**src/rtl/load_store_unit.sv**
```systemverilog
// load_store_unit: converts byte/half/word load and store requests into
// whole-word memory accesses. Sub-word stores are read-modify-write; loads
// are sign- or zero-extended. One request in flight at a time.
module load_store_unit #(
  parameter int ADDR_WIDTH = 32
) (
  input  logic                  i_clk,
  input  logic                  i_rst,
  input  logic                  i_req_valid,
  output logic                  o_req_ready,
  input  logic [ADDR_WIDTH-1:0] i_req_addr,
  input  logic                  i_req_wr,
  input  logic [1:0]            i_req_size,
  input  logic                  i_req_unsigned,
  input  logic [31:0]           i_req_wr_val,
  output logic                  o_rsp_valid,
  output logic [31:0]           o_rsp_val,
  output logic                  o_rsp_err,
  output logic [ADDR_WIDTH-1:0] o_mem_addr,
  output logic                  o_mem_wr_en,
  output logic [31:0]           o_mem_wr_val,
  input  logic [31:0]           i_mem_val
);

  typedef enum logic [1:0] {
    IDLE  = 2'd0,
    READ  = 2'd1,
    WRITE = 2'd2,
    RESP  = 2'd3
  } state_t;

  state_t      state_r;
  logic        wr_r;
  logic [1:0]  size_r;
  logic        uns_r;
  logic [31:0] wv_r;

  // Extend the low byte/half of a read word; word passes through.
  function automatic logic [31:0] extend_load(input logic [31:0] data,
                                              input logic [1:0]  size,
                                              input logic        uns);
    logic [31:0] res;
    case (size)
      2'b00:   res = uns ? {24'd0, data[7:0]}  : {{24{data[7]}}, data[7:0]};
      2'b01:   res = uns ? {16'd0, data[15:0]} : {{16{data[15]}}, data[15:0]};
      2'b10:   res = data;
      default: res = 32'd0;
    endcase
    return res;
  endfunction

  // Merge store data into the word just read; the upper bytes are written
  // back with their current values so memory is unchanged there.
  function automatic logic [31:0] merge_store(input logic [31:0] rdata,
                                              input logic [31:0] wv,
                                              input logic [1:0]  size);
    logic [31:0] res;
    case (size)
      2'b00:   res = {rdata[31:8], wv[7:0]};
      2'b01:   res = {rdata[31:16], wv[15:0]};
      2'b10:   res = wv;
      default: res = rdata;
    endcase
    return res;
  endfunction

  // Handshake and write strobe decode; the strobe is killed during reset so
  // an abandoned read-modify-write never reaches memory.
  always_comb begin
    o_req_ready = (state_r == IDLE);
    if (i_rst) begin
      o_mem_wr_en = 1'b0;
    end else begin
      o_mem_wr_en = (state_r == WRITE);
    end
  end

  // Request FSM with registered response and memory outputs. The read word
  // is consumed at the READ edge, both for load extension and store merge.
  always_ff @(posedge i_clk) begin
    if (i_rst) begin
      state_r      <= IDLE;
      wr_r         <= 1'b0;
      size_r       <= 2'd0;
      uns_r        <= 1'b0;
      wv_r         <= 32'd0;
      o_rsp_valid  <= 1'b0;
      o_rsp_val    <= 32'd0;
      o_rsp_err    <= 1'b0;
      o_mem_addr   <= {ADDR_WIDTH{1'b0}};
      o_mem_wr_val <= 32'd0;
    end else begin
      o_rsp_valid <= 1'b0;
      o_rsp_err   <= 1'b0;
      o_rsp_val   <= 32'd0;
      case (state_r)
        IDLE: begin
          if (i_req_valid) begin
            wr_r       <= i_req_wr;
            size_r     <= i_req_size;
            uns_r      <= i_req_unsigned;
            wv_r       <= i_req_wr_val;
            o_mem_addr <= i_req_addr;
            if (i_req_size == 2'b11) begin
              state_r     <= RESP;
              o_rsp_valid <= 1'b1;
              o_rsp_err   <= 1'b1;
            end else if (i_req_wr && (i_req_size == 2'b10)) begin
              state_r      <= WRITE;
              o_mem_wr_val <= i_req_wr_val;
            end else begin
              state_r <= READ;
            end
          end else begin
            state_r <= IDLE;
          end
        end
        READ: begin
          if (wr_r) begin
            state_r      <= WRITE;
            o_mem_wr_val <= merge_store(i_mem_val, wv_r, size_r);
          end else begin
            state_r     <= RESP;
            o_rsp_valid <= 1'b1;
            o_rsp_val   <= extend_load(i_mem_val, size_r, uns_r);
          end
        end
        WRITE: begin
          state_r     <= RESP;
          o_rsp_valid <= 1'b1;
        end
        RESP: begin
          state_r <= IDLE;
        end
        default: begin
          state_r <= IDLE;
        end
      endcase
    end
  end

endmodule

```
**config.mk**
```make
export PLATFORM = ihp-sg13g2
export DESIGN_NAME = load_store_unit
export DESIGN_NICKNAME = d
export VERILOG_FILES = /design/src/rtl/load_store_unit.sv
export SDC_FILE = /design/constraint.sdc
export NUM_CORES = 1
export LEC_CHECK = 0
export ABC_CLOCK_PERIOD_IN_PS = 1100
export BUFFER_PORTS_ARGS = -buffer_cell sg13g2_buf_2
export CORE_MARGIN = 25
export CORE_UTILIZATION = 45
export DETAILED_ROUTE_END_ITERATION = 8
export PLACE_DENSITY = 0.74
export SETUP_SLACK_MARGIN = 0.2
export SLEW_MARGIN = 0
export SYNTH_ARGS = -nofsm -noshare
export SYNTH_HDL_FRONTEND = slang
export SYNTH_SLANG_ARGS = --single-unit
```
**constraint.sdc**
```tcl
create_clock -name i_clk -period 1.1 [get_ports i_clk]
set_clock_uncertainty 0.15 [all_clocks]
set_input_delay 0.055 -clock i_clk [delete_from_list [all_inputs] [get_ports i_clk]]
set_output_delay 0.055 -clock i_clk [all_outputs]
set_load 0.05 [all_outputs]
```
==> impl_metrics.env, run 1 <==
export IMPL_cap_violations=0
export IMPL_ant_nets=0
export IMPL_cts_htree_levels=5
export IMPL_crit_buf_inv=3
export IMPL_slew_headroom=0.883
export IMPL_ys_flop_type="dfrbpq_1"
export IMPL_drive_gt1_frac=0.505
export IMPL_final_cell_mix="buf_8, tiehi, buf_2"
export IMPL_clock_latency_ns=0.37
export IMPL_setup_viol=80
export IMPL_post_route_period_util=1.07
export IMPL_dieArea_mm2=0.0443
export IMPL_dp_cells=1039
export IMPL_startpoint="state_r[1]"
export IMPL_critPathCaptureType="flip-flop"
export IMPL_crit_top_cell="buf_16"
export IMPL_first_pass_iters=4
export IMPL_drv_fanout=1
export IMPL_port_buffers=202
export IMPL_fill_cells=639
export IMPL_critical_path_arrival_ns=1.26
export IMPL_diodes=0
export IMPL_rsz0062_at_grt="true"
export IMPL_pwr_share_clk=0.362
export IMPL_die_w_um=211
export IMPL_slowest_stage="dfrbpq_2"
export IMPL_netlist_area_mm2=0.0116
export IMPL_gr_usage_all_layers=0.111
export IMPL_setup_slack_ns=-0.0751
export IMPL_cellLeakagePower_nw=498
export IMPL_antenna_found_initial=0
export IMPL_stdcell_count=1278
export IMPL_io_pins=203
export IMPL_synth_seq_cells=136
export IMPL_multi_input_area_mm2=0.00516
export IMPL_r2r_end="wv_r[26]"
export IMPL_rrSetupSlack_ns=-0.08
export IMPL_crit_type="flip-flop to flip-flop"
export IMPL_pwr_share_comb=0.211
export IMPL_drc=0
export IMPL_root_buffer="buf_8"
export IMPL_gp_congestion=0.549
export IMPL_violations="max-fanout violations, negative setup slack"
export IMPL_cp_start_kind="flip-flop"
export IMPL_area_growth_pct=95.1
export IMPL_seq_area_mm2=0.00683
export IMPL_holdCritPathClass="input pin to flip-flop"
export IMPL_fmax_mhz=851
export IMPL_final_util=0.891
export IMPL_synthCells=654
export IMPL_p_per_area_mw_per_mm2=763
export IMPL_drtIter0Drc=585
export IMPL_drv_slew=0
export IMPL_grt_pass1_wl_um=55300
export IMPL_switching_share=0.220
export IMPL_dp_hpwl_um=23100
export IMPL_final_nets=1375
export IMPL_synth_warnings=1
export IMPL_min_from="i_rst"
export IMPL_tightest_slew_ns=0.294
export IMPL_netSwitchingPower_mw=3.80
export IMPL_grt_pass1_vias=7092
export IMPL_vias=7225
export IMPL_path_cells="nor2_2 -> and2_2 -> buf_8 -> buf_16 -> buf_16 -> nand2_2 -> a21oi_2"
export IMPL_ys_seq_area_frac=0.575
export IMPL_seq_power_share=0.427
export IMPL_min_path_cells=4
export IMPL_final_setup_tns_ns=-2.39
export IMPL_core_mm2=0.0254
export IMPL_drt_total_wl_um=42800
export IMPL_cp_required_ns=1.18
export IMPL_avgRoutedWirePerCell_um=33.5
export IMPL_path_depth=7
export IMPL_clock_sinks=136
export IMPL_nWellTaps=0
export IMPL_slowest_delay_ns=0.20
export IMPL_grt_max_degree=17
export IMPL_worstHoldEndpoint="wr_r"
export IMPL_fp_row_count=42
export IMPL_vdd_drop_max_v=0.0133
export IMPL_status="finished, violations left"
export IMPL_p_int_mw=13.5
export IMPL_cp_top_family="simple AND/OR/NAND/NOR gates"
export IMPL_cts_max_path_buffers=3
export IMPL_cts_tree="built"
export IMPL_layout_commonest_cell="buf_8"
export IMPL_synthDistinctLibCells=30
export IMPL_finalCriticalPeriod_ns=1.18
export IMPL_worstPathMaxFanout=8
export IMPL_grt_overflow_total=0
export IMPL_clkSlewWorstSetupHoldPaths_ns=0.02
export IMPL_die_h_um=211
export IMPL_reg2regPathDepth=7
export IMPL_syn_avg_cell_area_um2=17.7
export IMPL_cts_buffers=49
export IMPL_r2r_start="state_r[1]"
export IMPL_avgViaCountPerCell=5.65
export IMPL_initial_core_util=0.457
export IMPL_finalHoldViolCount=0
-- flip-flops by register name, indices dropped and copies added (netlist names) --
signal	flops
uns_r	1
o_rsp_err	1
state_r	2
o_mem_wr_val	32
o_mem_addr	32
size_r	2
wr_r	1
wv_r	32
o_rsp_val	32
o_rsp_valid	1
-- metrics by stage --
step                setup WS, ns  hold slack, ns  total power [mW]  instance area (um^2)
finish                   -0.0751          0.0451              17.3                 22600
global route              -0.144          0.0439              17.7                 22600
CTS                      -0.0525         0.00448              16.6                 21300
detailed placement        -0.149          0.0694              9.28                 15100
global placement         -0.0991          0.0698              9.25                 15100
floorplan                -0.0804        -0.00372              8.65                 13000
-- per-layer routing --
layer | vias to the layer above | track usage | wire length, um
Metal1 | 3445 | - | -
Metal2 | 3426 | 0.300 | 24200
Metal3 | 350 | 0.153 | 15600
Metal4 | 4 | 0.00864 | 2910
Metal5 | - | 0 | 21
-- Yosys cell counts (2+ instances only) --
cell type / number / area share
inv_1: 3 / 0.0014
nand2_1: 162 / 0.10
nand2b_1: 2 / 0.0016
buf_1: 29 / 0.018
dfrbpq_1: 136 / 0.57
mux2_1: 32 / 0.050
nor2b_1: 2 / 0.0016
o21ai_1: 35 / 0.027
buf_4: 7 / 0.0088
buf_2: 18 / 0.014
and2_1: 44 / 0.034
buf_8: 3 / 0.0061
a21oi_1: 126 / 0.099
nand4_1: 32 / 0.030
or4_1: 2 / 0.0025
nor2_1: 4 / 0.0025
buf_16: 3 / 0.012
a21o_1: 2 / 0.0022
-- power groups by stage --
stage	clock [mW]	sequential (mW)	combinational (mW)
2_1_floorplan	0	7.60	1.05
3_3_place_gp	0	7.28	1.97
3_5_place_dp	0	7.30	1.98
4_1_cts	6.17	7.33	3.09
5_1_grt	6.52	7.38	3.81
6_report	6.25	7.37	3.64
-- how the worst max path moves through the flow --
stage                  endpoint  slack [ns]
3_3_place_gp   o_mem_wr_val[15]        -0.1
4_1_cts        o_mem_wr_val[13]       -0.05
3_5_place_dp   o_mem_wr_val[13]       -0.15
2_1_floorplan        state_r[0]       -0.08
6_report               wv_r[26]       -0.08
5_1_grt             o_mem_wr_en       -0.14
-- cells by family (layout without fill, tap and decap cells) --
kind of cell	after synthesis	after routing	share of synthesized area
and+or+nand+nor	255	255	0.182
AOI/OAI and AO/OA	164	164	0.129
DFF	136	136	0.575
buffers and inverters	64	553	0.0609
muxes	32	32	0.0501
xor gates and xnor gates	2	2	0.00250
other	1	136	0.000626
-- worst reg2reg max path, stage delays in order (launching register included) --
cell and delay, ns:
dfrbpq_2 0.20, nor2_2 0.08, and2_2 0.20, buf_8 0.11
buf_16 0.08, buf_16 0.09, nand2_2 0.06, a21oi_2 0.08
-- cell type report --
class,instances,area share
clock buffers,49,0.0665
clock inverters,8,0.00193
inverters,4,0.00112
multi-input cells,453,0.228
flip-flops and latches,136,0.302
tie cells,136,0.0436
repair buffers,492,0.357
-- what timing repair did --
action / in CTS / in global routing
endpoints found under the setup margin: 235 / 232
hold endpoints to repair: 136 / 0
hold buffers: 111 / 0
setup buffers: 16 / 55
gates resized for setup: 445 / 139
pin swaps: 97 / 74
Note: power is estimated with default switching activity, not from simulation.
==> run 2, diff against run 1 <==
- CORE_UTILIZATION: 45 -> 40
- PLACE_DENSITY: 0.74 -> 0.69
==> impl_metrics.env, run 2 (same netlist as run 1, synthesis figures left out) <==
export IMPL_slew_headroom=0.903
export IMPL_root_buffer="buf_8"
export IMPL_cp_start_kind="flip-flop"
export IMPL_drive_gt1_frac=0.483
export IMPL_final_nets=1384
export IMPL_timing_hold_ws_ns=-0.0137
export IMPL_fmax_mhz=839
export IMPL_wl_metal2_um=21800
export IMPL_clock_sinks=136
export IMPL_dp_slack_ns=-0.0925
export IMPL_min_from="i_rst"
export IMPL_critical_path_arrival_ns=1.28
export IMPL_status="finished, violations left"
export IMPL_diodes=0
export IMPL_critPathCaptureType="flip-flop"
export IMPL_core_mm2=0.0282
export IMPL_dp_cells=1047
export IMPL_crit_type="flip-flop to flip-flop"
export IMPL_vias=6745
export IMPL_seq_power_share=0.434
export IMPL_holdCritPathClass="input pin to flip-flop"
export IMPL_r2r_end="o_mem_wr_val[19]"
export IMPL_route_metal4_wl_um=1540
export IMPL_clkSlewWorstSetupHoldPaths_ns=0.03
export IMPL_reg2regPathDepth=6
export IMPL_die_h_um=220
export IMPL_antenna_found_initial=0
export IMPL_pwr_share_comb=0.202
export IMPL_setup_slack_ns=-0.0924
export IMPL_finalCriticalPeriod_ns=1.19
export IMPL_dp_hpwl_um=23600
export IMPL_drtIter0Drc=329
export IMPL_cellLeakagePower_nw=656
export IMPL_cts_htree_levels=5
export IMPL_fp_row_count=44
export IMPL_clock_latency_ns=0.37
export IMPL_finalHoldViolCount=2
export IMPL_drv_slew=0
export IMPL_nWellTaps=0
export IMPL_worstHoldEndpoint="o_mem_wr_val[7]"
export IMPL_p_per_area_mw_per_mm2=755
export IMPL_cts_tree="built"
export IMPL_drt_total_wl_um=37800
export IMPL_initial_core_util=0.411
export IMPL_gr_usage_all_layers=0.0992
export IMPL_cp_required_ns=1.19
export IMPL_avgViaCountPerCell=5.24
export IMPL_post_route_period_util=1.08
export IMPL_fill_cells=984
export IMPL_die_w_um=220
export IMPL_placedInstanceArea_mm2=0.0154
export IMPL_r2r_start="state_r[0]"
export IMPL_vdd_drop_max_v=0.00906
export IMPL_route_metal3_wl_um=14500
export IMPL_cts_buffers=49
export IMPL_first_pass_iters=4
export IMPL_tightest_slew_ns=0.242
export IMPL_io_pins=203
export IMPL_drc=0
export IMPL_netSwitchingPower_mw=3.59
export IMPL_rrSetupSlack_ns=-0.09
export IMPL_pwr_share_clk=0.364
export IMPL_min_path_cells=4
export IMPL_final_cell_mix="buf_8, tiehi, nand2_2"
export IMPL_violations="negative hold slack, max-fanout violations, negative setup slack"
export IMPL_ant_nets=0
export IMPL_dieArea_mm2=0.0485
export IMPL_setup_viol=98
export IMPL_grt_pass1_vias=6893
export IMPL_grt_pass1_wl_um=53400
export IMPL_worstPathMaxFanout=5
export IMPL_cap_violations=0
export IMPL_port_buffers=202
export IMPL_stdcell_count=1287
export IMPL_avgRoutedWirePerCell_um=29.4
export IMPL_drv_fanout=1
export IMPL_grt_overflow_total=0
export IMPL_p_int_mw=13.4
export IMPL_switching_share=0.212
export IMPL_finish_instance_area_mm2=0.0224
export IMPL_rsz0062_at_grt="true"
export IMPL_gp_congestion=0.557
export IMPL_layout_commonest_cell="buf_8"
export IMPL_cts_max_path_buffers=3
export IMPL_grt_max_degree=17
export IMPL_area_growth_pct=93.5
-- run 2: cell types whose count changed in the layout (fill, tap and decap cells not counted), moves of 7 or more --
cell,before,now
a21oi_1,32,53
a21oi_2,94,73
buf_1,92,107
buf_16,44,37
buf_8,164,174
dfrbpq_1,45,53
dfrbpq_2,91,83
nand2_1,54,45
nand2_2,109,118
-- run 2: area by class of cell --
type / count / area [um^2] / area share
tie cells: 136 / 987 / 0.0440
clock buffers: 49 / 1500 / 0.0670
repair buffers: 501 / 7990 / 0.356
flip-flops and latches: 136 / 6810 / 0.304
clock inverters: 8 / 43.5 / 0.00194
inverters: 4 / 29.0 / 0.00129
multi-input cells: 453 / 5070 / 0.226
-- run 2: power by group through the flow --
stage / registers, mW / logic [mW] / clock network [mW]
after global routing: 7.36 / 3.61 / 6.50
after detailed placement: 7.29 / 2.09 / 0
after CTS: 7.33 / 3.16 / 6.21
after floorplan: 7.60 / 1.05 / 0
final: 7.35 / 3.43 / 6.18
after global placement: 7.28 / 2.07 / 0
-- run 2: layer usage --
| metal | vias to the layer above | part of all wire | global-route usage |
|---|---|---|---|
| Metal5 | - | 0 | 0 |
| Metal2 | 3101 | 0.58 | 0.267 |
| Metal3 | 193 | 0.38 | 0.140 |
| Metal1 | 3451 | - | - |
| Metal4 | 0 | 0.041 | 0.00482 |
-- run 2: critical path: stages, from the launching register on --
cell      delay, ns
dfrbpq_2       0.19
or4_1          0.23
a21o_2         0.17
buf_8          0.10
buf_8          0.07
buf_8          0.07
o21ai_1        0.09
-- run 2: worst max-delay path by stage --
stage	from	endpoint	slack, ns	depth (start not counted)
2_1_floorplan	state_r[1]	state_r[0]	-0.08	7
3_3_place_gp	i_req_size[0]	o_mem_wr_val[13]	-0.08	7
3_5_place_dp	state_r[1]	wv_r[28]	-0.09	7
4_1_cts	state_r[0]	o_mem_wr_val[23]	-0.05	5
5_1_grt	state_r[0]	o_mem_wr_val[19]	-0.14	6
6_report	state_r[0]	o_mem_wr_val[19]	-0.09	6
-- run 2: timing repair --
action,in CTS,in global routing
setup endpoints to repair,229,223
pin swaps,126,20
setup buffers,18,57
gates cloned,0,0
gates resized for setup,470,72
hold buffers,105,3
endpoints found under the hold margin,136,12
-- run 2: stage by stage --
stage	util	setup TNS [ns]	total power [mW]
after floorplan	-	-7.65	8.65
after global placement	0.545	-3.06	9.35
after detailed placement	0.545	-5.36	9.38
after CTS	0.766	-0.821	16.7
after global routing	0.796	-9.61	17.5
final	0.796	-2.64	16.9
